<file path="config.mk">
export PLATFORM = ihp-sg13g2
export DESIGN_NAME = sync_fifo_param_flat
export DESIGN_NICKNAME = d
export VERILOG_FILES = /design/src/rtl/sync_fifo_param_pkg.sv /design/src/rtl/sync_fifo_param_if.sv /design/src/rtl/sync_fifo_param_mem.sv /design/src/rtl/sync_fifo_param.sv /design/src/flat_wrapper.sv
export SDC_FILE = /design/constraint.sdc
export NUM_CORES = 1
export LEC_CHECK = 0
export BUFFER_PORTS_ARGS = -buffer_cell sg13g2_buf_2
export CAP_MARGIN = 20
export CORE_MARGIN = 20
export CORE_UTILIZATION = 53
export DETAILED_ROUTE_END_ITERATION = 8
export PLACE_DENSITY = 0.72
export SLEW_MARGIN = 5
export SYNTH_ARGS = -nofsm -noshare
export SYNTH_HDL_FRONTEND = slang
export SYNTH_HIERARCHICAL = 1
export SYNTH_SLANG_ARGS = --single-unit
</file>
<file path="constraint.sdc">
create_clock -name CLK -period 2.2 [get_ports CLK]
set_clock_uncertainty 0.1 [all_clocks]
set_input_delay 0.22 -clock CLK [delete_from_list [all_inputs] [get_ports CLK]]
set_output_delay 0.22 -clock CLK [all_outputs]
set_load 0.01 [all_outputs]
</file>
<file path="src/rtl/sync_fifo_param_pkg.sv">
// Shared constants and helpers for the parametrised synchronous FIFO.
package sync_fifo_param_pkg;

    localparam int BUS_WIDTH  = 16;
    localparam int FIFO_DEPTH = 8;

    // Occupancy must represent 0..depth inclusive, hence depth+1 states.
    function automatic int clog2_cnt(input int depth);
        return $clog2(depth + 1);
    endfunction

endpackage

</file>
<file path="src/rtl/sync_fifo_param_if.sv">
// Producer/consumer handshake and status bundle of the synchronous FIFO.
interface sync_fifo_param_if
    import sync_fifo_param_pkg::*;
#(
    parameter int DATA_WIDTH = BUS_WIDTH,
    parameter int DEPTH      = FIFO_DEPTH
);
    localparam int CNT_W = clog2_cnt(DEPTH);

    logic [DATA_WIDTH-1:0] bus_in;
    logic                  wr_en;
    logic                  rd_en;
    logic [DATA_WIDTH-1:0] bus_out;
    logic                  valid;
    logic                  wr_ack;
    logic                  overflow;
    logic                  underflow;
    logic                  full;
    logic                  empty;
    logic                  almost_full;
    logic                  almost_empty;
    logic [CNT_W-1:0]      count;

    modport master (
        output bus_in, wr_en, rd_en,
        input  bus_out, valid, wr_ack, overflow, underflow,
               full, empty, almost_full, almost_empty, count
    );

    modport slave (
        input  bus_in, wr_en, rd_en,
        output bus_out, valid, wr_ack, overflow, underflow,
               full, empty, almost_full, almost_empty, count
    );

endinterface

</file>
<file path="src/rtl/sync_fifo_param_mem.sv">
// Two-port register array: synchronous write, asynchronous read address.
module fifo_mem_2p
    import sync_fifo_param_pkg::*;
#(
    parameter int DATA_WIDTH = BUS_WIDTH,
    parameter int DEPTH      = FIFO_DEPTH,
    parameter int ADDR_W     = $clog2(DEPTH)
) (
    input  logic                  clk,
    input  logic                  we,
    input  logic [ADDR_W-1:0]     waddr,
    input  logic [DATA_WIDTH-1:0] wdata,
    input  logic [ADDR_W-1:0]     raddr,
    output logic [DATA_WIDTH-1:0] rdata
);

    logic [DATA_WIDTH-1:0] mem [DEPTH];

    always_ff @(posedge clk) begin
        if (we) begin
            mem[waddr] <= wdata;
        end
    end

    assign rdata = mem[raddr];

endmodule

</file>
<file path="src/rtl/sync_fifo_param.sv">
// Parametrised single-clock FIFO with registered, valid-qualified output and status flags.
module sync_fifo_param
    import sync_fifo_param_pkg::*;
#(
    parameter int DATA_WIDTH = BUS_WIDTH,
    parameter int DEPTH      = FIFO_DEPTH,
    parameter int AF_TH      = DEPTH - 1,
    parameter int AE_TH      = 1
) (
    input logic              CLK,
    input logic              rst,
    sync_fifo_param_if.slave fifo
);

    localparam int CNT_W = clog2_cnt(DEPTH);
    localparam int PTR_W = $clog2(DEPTH);

    logic [PTR_W-1:0]      wr_ptr;
    logic [PTR_W-1:0]      rd_ptr;
    logic [CNT_W-1:0]      count_q;
    logic [DATA_WIDTH-1:0] data_q;
    logic [DATA_WIDTH-1:0] rd_data;
    logic                  valid_q;
    logic                  wr_ack_q;
    logic                  overflow_q;
    logic                  underflow_q;
    logic                  wr_en;
    logic                  rd_en;
    logic                  full;
    logic                  empty;
    logic                  almost_full;
    logic                  almost_empty;
    logic                  wr_acc;
    logic                  rd_acc;
    logic                  mem_we;

    // Explicit wrap so non-power-of-two depths never address past DEPTH-1.
    function automatic logic [PTR_W-1:0] ptr_next(input logic [PTR_W-1:0] p);
        return (p == PTR_W'(DEPTH - 1)) ? '0 : p + 1'b1;
    endfunction

    assign wr_en = fifo.wr_en;
    assign rd_en = fifo.rd_en;

    assign full         = (count_q == CNT_W'(DEPTH));
    assign empty        = (count_q == '0);
    assign almost_full  = (count_q >= CNT_W'(AF_TH));
    assign almost_empty = (count_q <= CNT_W'(AE_TH));

    // A read in the same cycle frees a slot, so a full FIFO still takes the write.
    assign wr_acc = wr_en && (!full || rd_en);
    assign rd_acc = rd_en && !empty;
    assign mem_we = wr_acc && !rst;

    fifo_mem_2p #(
        .DATA_WIDTH (DATA_WIDTH),
        .DEPTH      (DEPTH),
        .ADDR_W     (PTR_W)
    ) u_mem (
        .clk   (CLK),
        .we    (mem_we),
        .waddr (wr_ptr),
        .wdata (fifo.bus_in),
        .raddr (rd_ptr),
        .rdata (rd_data)
    );

    always_ff @(posedge CLK) begin
        if (rst) begin
            wr_ptr      <= '0;
            rd_ptr      <= '0;
            count_q     <= '0;
            data_q      <= '0;
            valid_q     <= 1'b0;
            wr_ack_q    <= 1'b0;
            overflow_q  <= 1'b0;
            underflow_q <= 1'b0;
        end else begin
            if (wr_acc) begin
                wr_ptr <= ptr_next(wr_ptr);
            end
            if (rd_acc) begin
                rd_ptr <= ptr_next(rd_ptr);
                data_q <= rd_data;
            end
            unique case ({wr_acc, rd_acc})
                2'b10:   count_q <= count_q + 1'b1;
                2'b01:   count_q <= count_q - 1'b1;
                default: count_q <= count_q;
            endcase
            valid_q     <= rd_acc;
            wr_ack_q    <= wr_acc;
            overflow_q  <= wr_en && !wr_acc;
            underflow_q <= rd_en && !rd_acc;
        end
    end

    assign fifo.bus_out      = data_q;
    assign fifo.valid        = valid_q;
    assign fifo.wr_ack       = wr_ack_q;
    assign fifo.overflow     = overflow_q;
    assign fifo.underflow    = underflow_q;
    assign fifo.full         = full;
    assign fifo.empty        = empty;
    assign fifo.almost_full  = almost_full;
    assign fifo.almost_empty = almost_empty;
    assign fifo.count        = count_q;

endmodule

</file>
<file path="src/flat_wrapper.sv">
// flat-port wrapper written by rule: the top's interface ports become plain ports
module sync_fifo_param_flat import sync_fifo_param_pkg::*;
#(
    parameter int DATA_WIDTH = BUS_WIDTH,
    parameter int DEPTH      = FIFO_DEPTH,
    parameter int AF_TH      = DEPTH - 1,
    parameter int AE_TH      = 1
)
  (CLK, rst, fifo_bus_in, fifo_wr_en, fifo_rd_en, fifo_bus_out, fifo_valid, fifo_wr_ack, fifo_overflow, fifo_underflow, fifo_full, fifo_empty, fifo_almost_full, fifo_almost_empty, fifo_count);
  sync_fifo_param_if #(.DATA_WIDTH(DATA_WIDTH), .DEPTH(DEPTH)) fifo_i ();
  input logic CLK;
  input logic rst;
  input wire logic [$bits(fifo_i.bus_in)-1:0] fifo_bus_in;
  input wire logic [$bits(fifo_i.wr_en)-1:0] fifo_wr_en;
  input wire logic [$bits(fifo_i.rd_en)-1:0] fifo_rd_en;
  output wire logic [$bits(fifo_i.bus_out)-1:0] fifo_bus_out;
  output wire logic [$bits(fifo_i.valid)-1:0] fifo_valid;
  output wire logic [$bits(fifo_i.wr_ack)-1:0] fifo_wr_ack;
  output wire logic [$bits(fifo_i.overflow)-1:0] fifo_overflow;
  output wire logic [$bits(fifo_i.underflow)-1:0] fifo_underflow;
  output wire logic [$bits(fifo_i.full)-1:0] fifo_full;
  output wire logic [$bits(fifo_i.empty)-1:0] fifo_empty;
  output wire logic [$bits(fifo_i.almost_full)-1:0] fifo_almost_full;
  output wire logic [$bits(fifo_i.almost_empty)-1:0] fifo_almost_empty;
  output wire logic [$bits(fifo_i.count)-1:0] fifo_count;
  assign fifo_i.bus_in = fifo_bus_in;
  assign fifo_i.wr_en = fifo_wr_en;
  assign fifo_i.rd_en = fifo_rd_en;
  assign fifo_bus_out = fifo_i.bus_out;
  assign fifo_valid = fifo_i.valid;
  assign fifo_wr_ack = fifo_i.wr_ack;
  assign fifo_overflow = fifo_i.overflow;
  assign fifo_underflow = fifo_i.underflow;
  assign fifo_full = fifo_i.full;
  assign fifo_empty = fifo_i.empty;
  assign fifo_almost_full = fifo_i.almost_full;
  assign fifo_almost_empty = fifo_i.almost_empty;
  assign fifo_count = fifo_i.count;
  sync_fifo_param #(.DATA_WIDTH(DATA_WIDTH), .DEPTH(DEPTH), .AF_TH(AF_TH), .AE_TH(AE_TH)) u_core (.CLK(CLK), .rst(rst), .fifo(fifo_i));
endmodule
</file>
==> results of run 1 <==
per-layer routing:
| metal | global-route usage [%] | part of all wire [%] | vias to the layer above |
|---|---|---|---|
| Metal5 | 0 | 0 | - |
| Metal4 | 0 | 1.1 | 0 |
| Metal3 | 13.1 | 48 | 38 |
| Metal2 | 16.9 | 51 | 1972 |
| Metal1 | - | - | 2384 |
final timing paths:
| kind | endpoint | start | slack [ns] | depth (start not counted) |
|---|---|---|---|---|
| worst max-delay path | u_core/u_mem/mem[5][12] | fifo_rd_en | 0.45 | 10 |
| worst min-delay path | u_core/u_mem/mem[3][14] | fifo_bus_in[14] | 0.02 | 2 |
| worst max register to register | u_core/u_mem/mem[5][12] | u_core/fifo.count[2] | 0.49 | 8 |
| worst min register to register | u_core/fifo.bus_out[3] | u_core/fifo.bus_out[3] | 0.20 | 2 |
state kept, by name, summed over array words and instances, names as in the netlist:
name / count
u_core/fifo.valid: 1
u_core/wr_ptr: 3
u_core/fifo.wr_ack: 1
u_core/u_mem/mem: 128
u_core/fifo.bus_out: 16
u_core/fifo.count: 4
u_core/fifo.underflow: 1
u_core/rd_ptr: 3
u_core/fifo.overflow: 1
through the flow:
step | hold WS [ns] | total power [uW] | util (%) | instance area, um2 | instances
after CTS | 0.00283 | 8380 | 66.5 | 16500 | 782
after global placement | 0.190 | 5220 | 59.5 | 14800 | 717
final | 0.0227 | 8340 | 66.6 | 16500 | 783
after global routing | 0.00103 | 8600 | 66.6 | 16500 | 783
after floorplan | 0.198 | 5090 | - | 14800 | 677
after detailed placement | 0.191 | 5250 | 59.5 | 14800 | 717
synthesized netlist by cell type (all sizes together):
library cell,count
buf,53
nand4,2
nor2b,3
mux4,32
xor2,2
nor4,3
a21oi,23
xnor2,1
inv,5
tiehi,2
nand3,3
and2,3
or4,1
and3,1
nor2,19
nand2b,7
or2,2
o21ai,6
nor3,5
nand2,40
a21o,2
dfrbpq,158
mux2,146
a221oi,1
or3,1
kinds of logic after synthesis:
group	after synthesis	share of synthesized area, %
other	2	0.106
and+or+nand+nor	90	5.77
AOI/OAI and AO/OA	32	2.61
buffers and inverters	58	6.15
xor gates and xnor gates	3	0.318
DFF	158	56.6
muxes	178	28.5
power breakdown:
part / total [uW] / internal, uW / switching, uW
logic: 685 / 427 / 257
registers: 4550 / 4410 / 144
clock network: 3100 / 2160 / 945
total: 8340 / 6990 / 1350
final cells by class:
type / instances / share of cell area, %
inverter: 5 / 0.165
multi-input combinational: 303 / 30.8
clock inverter: 2 / 0.0658
clock buffer: 49 / 9.10
tie: 158 / 6.93
timing repair buffer: 108 / 6.17
sequential: 158 / 46.8
repair_timing:
action	in CTS	in global routing
hold buffers	14	1
setup buffers	0	0
endpoints found under the hold margin	45	2
==> out/summary.txt, run 1 <==
status: finished, violations left
failing checks: max-fanout violations
Vias: 4394
Die ar.: 40300 um2
Max Freq: 572 MHz
most frequent cells in the layout: dfrbpq_1, tiehi, mux2_1
Top cell by count, worst path: nor2_1
# fillers: 1101
Critical Path Fanout Max: 8
starting DRC count in detailed routing: 124
clock latency on the worst-skew pair: 0.37 ns
worst-margin pin slew: 0.330 ns
storage element area: 7740 um2
Arr. time, crit path: 1.89 ns
unrepaired setup endpoints after global routing: no
Max Root-Sink Buffers: 3
root buffer cell: buf_8
Final WS setup: 0.452 ns
share of post-route cells with drive strength above 1: 18.1%
via/cell ratio: 5.61
max-fanout violation count: 1
final hold violation count: 0
Slew Limit Headroom: 86.8%
crit path time final: 1.75 ns
synth warn: 5
Metal4 WL: 231 um
Final Cycle Share: 79.5%
Residual DRC: 0
Place WS: 0.417 ns
Synth cell types: 34
core box area: 24800 um2
area of the multi-input gates: 5090 um2
Detail Route Antenna Nets: 0
gpl congestion: 0.475
Routed Wire Length: 21800 um
Fin Setup TNS: 0 ns
CTS buffer count: 49
VDD IR max: 0.00408 V
largest cells by area after synthesis: dfrbpq_1, mux2_1, mux4_1
TritonCTS clock tree: built
port bufs: 47
flops & latches, synth: 158
DRT Pass-1 Iters: 5
routed len/inst: 27.8 um
# Taps: 0
# IOs: 48
post-synthesis sequential area ratio: 56.6%
ant diodes: 0
Post-Syn Instances: 521
All-Layer GR Usage: 7.41%
CP cell instances: dlygate4sd3_1 > buf_2 > inv_1 > nand3_1 > nand2_1 > nor2_1 > nand2_2 > nor2_1 > buf_1 > mux2_1
post-synth top area share: 56.6%
Setup Viol. Count Final: 0
leading area contributor after synthesis: dfrbpq_1
GR Overflow Total: 0
PD cells: 504 nW/um2
Pleak: 0.645 uW
mean area per synthesized cell: 26.3 um2
Max Cap Viol: 0
PostCTS Resize Cnt: 0
Sink Count: 158
Slew Viols, Final: 0
num rows: 41
Crit path max-delay family: buffers and inverters
Nets: 803
Mapped Area: 13700 um2
Worst-path clk slew: 0.02 ns
vias in the first global route: 4836
Initial Util: 55.1%
die width: 201 um
Worst setup SP type: input port
# H-tree levels: 5
area added between synthesis and finish: 20.8%
CP Buf/Inv Count: 4
CP max stage cell: dlygate4sd3_1
nature of the critical path endpoint: flop
Die Span Y: 201 um
dpl hpwl: 15800 um
antenna violations before repair: 0
DRT Metal2 WL: 11100 um
global-route wire length before repair: 33500 um
crit path kind: input port to flop
routed wl Metal3: 10500 um
CP Data Required Time: 2.34 ns
worst hold path type: input port to flop
largest net degree at the start of global routing: 17
slowest stage delay, CP: 0.35 ns
Power figures use the tool's default switching activity.
==> inputs of run 2 (changes only) <==
Clock period 2.2 ns to 1.7 ns, I/O delays scaled along.
==> out/summary.txt, run 2 (same netlist as run 1, synthesis figures left out) <==
status: finished, violations left
failing checks: max-fanout violations
worst hold path type: flop to flop
Worst setup SP type: input port
worst-margin pin slew: 0.316 ns (-0.0143 ns)
# H-tree levels: 5 (unchanged)
Vias: 4488 (+2.1%)
share of post-route cells with drive strength above 1: 19.1% (+1.0 points)
dpl hpwl: 16400 um (+4.0%)
Residual DRC: 0 (unchanged)
ant diodes: 0 (unchanged)
Crit path max-delay family: buffers and inverters
Final Cycle Share: 93.2%
dpl cells: 724 (+0.98%)
Arr. time, crit path: 1.73 ns (-0.16 ns)
Largest Register: u_core/u_mem/mem
largest net degree at the start of global routing: 17 (unchanged)
nature of the critical path endpoint: flop
CTS buffer count: 49 (unchanged)
Worst-path clk slew: 0.02 ns (about the same)
GR Overflow Total: 0 (unchanged)
DRT Pass-1 Iters: 4 (-1)
root buffer cell: buf_8
Pleak: 0.635 uW (-1.6%)
global-route wire length before repair: 35200 um (+4.9%)
Slew Limit Headroom: 87.4% (+0.57 points)
All-Layer GR Usage: 7.74% (+0.33 points)
# Taps: 0 (unchanged)
gpl congestion: 0.476 (about the same)
Setup Viol. Count Final: 0 (unchanged)
Max Freq: 631 MHz
# fillers: 1085 (-1.5%)
Post-DP Area: 14900 um2 (+1.0%)
CP cell instances: dlygate4sd3_1 > buf_2 > inv_1 > nand3_1 > nand2_1 > nor2_1 > nand2_2 > nor2_1 > buf_4 > mux2_1
PD cells: 645 nW/um2 (+28%)
crit path kind: input port to flop
Max Cap Viol: 0 (unchanged)
Post-Route Utilization: 67.5% (+0.92 points)
TritonCTS clock tree: built
CP max stage cell: dlygate4sd3_1
slowest stage delay, CP: 0.34 ns (about the same)
via/cell ratio: 5.65 (+0.72%)
crit path time final: 1.58 ns
Max Root-Sink Buffers: 3 (unchanged)
num rows: 41 (unchanged)
Top cell by count, worst path: nor2_1
max-fanout violation count: 1 (unchanged)
unrepaired setup endpoints after global routing: yes
antenna violations before repair: 0 (unchanged)
Initial Util: 55.1% (unchanged)
clock latency on the worst-skew pair: 0.37 ns (about the same)
Die ar.: 40300 um2 (unchanged)
starting DRC count in detailed routing: 165 (+33%)
post-CTS setup buffers: 0 (unchanged)
Routed Wire Length: 22600 um (+3.7%)
Place WS: 0.110 ns (-0.307 ns)
post-route cell area: 16800 um2 (+1.4%)
port bufs: 47 (unchanged)
CP Data Required Time: 1.85 ns (-0.49 ns)
core box area: 24800 um2 (unchanged)
Slew Viols, Final: 0 (unchanged)
final hold violation count: 0 (unchanged)
# IOs: 48 (unchanged)
Layout Cells excl Fill: 794 (+1.4%)
Critical Path Fanout Max: 7 (-1)
storage element area: 7740 um2 (unchanged)
vias in the first global route: 5050 (+4.4%)
Die Span Y: 201 um (unchanged)
Sink Count: 158 (unchanged)
area added between synthesis and finish: 22.5%
CP Buf/Inv Count: 4 (unchanged)
Final WS setup: 0.116 ns (-0.336 ns)
die width: 201 um (unchanged)
area of the multi-input gates: 5090 um2 (about the same)
VDD IR max: 0.00804 V (+97%)
Nets: 814 (+1.4%)
most frequent cells in the layout: dfrbpq_1, tiehi, mux2_1
max reg flops: 128 (unchanged)
Detail Route Antenna Nets: 0 (unchanged)
routed len/inst: 28.5 um (+2.2%)
## run 2: cell types whose count changed in the layout (fill, tap and decap cells not counted), sizes merged
cell	before	now
buf	142	149
dlygate4sd3	15	19
## run 2: final timing paths
kind | startpoint | to | depth (start not counted) | slack [ns]
worst min-delay path | u_core/fifo.bus_out[13] | u_core/fifo.bus_out[13] | 2 | 0.20
worst max-delay path | fifo_rd_en | u_core/u_mem/mem[5][14] | 10 | 0.12
worst max register to register | u_core/fifo.count[0] | u_core/u_mem/mem[5][14] | 8 | 0.12
worst min register to register | u_core/fifo.bus_out[13] | u_core/fifo.bus_out[13] | 2 | 0.20
## run 2: worst reg2reg max path, stage delays in order, from the launching register on
cell and delay, ns:
dfrbpq_1 0.20, nor3_1 0.08, nand3_1 0.08, nand2_1 0.11, nor2_1 0.15, nand2_2 0.13
nor2_1 0.23, buf_4 0.21, mux2_1 0.18
## run 2: area by class of cell
type                       instances  area share [%]
multi-input combinational        303            30.4
tie                              158            6.84
clock inverter                     2          0.0649
sequential                       158            46.2
inverter                           5           0.162
clock buffer                      49            8.97
timing repair buffer             119            7.42
## run 2: routing by layer
metal / part of all wire [%] / up-vias / track usage [%] / wire, um
Metal3: 46 / 43 / 13.1 / 10500
Metal4: 0.75 / 0 / 0 / 169
Metal5: 0 / - / 0 / 0
Metal1: - / 2398 / - / -
Metal2: 53 / 2047 / 18.4 / 11900
## run 2: power by group
group | switching (uW) | internal, uW | total [uW]
logic | 343 | 560 | 904
clock network | 1230 | 2790 | 4020
registers | 188 | 5700 | 5890
total | 1760 | 9050 | 10800
## run 2: timing repair
action	CTS	global route
resized for setup	0	4
hold buffers	19	0
endpoints found under the hold margin	135	0
setup endpoints to repair	0	19
## run 2: stage by stage
step	setup TNS, ns	power [uW]	hold WS [ns]
final	0	10800	0.202
after CTS	0	10800	0.207
after global routing	-0.0291	11100	0.221
after floorplan	0	6580	0.167
after detailed placement	0	6800	0.199
after global placement	0	6760	0.194
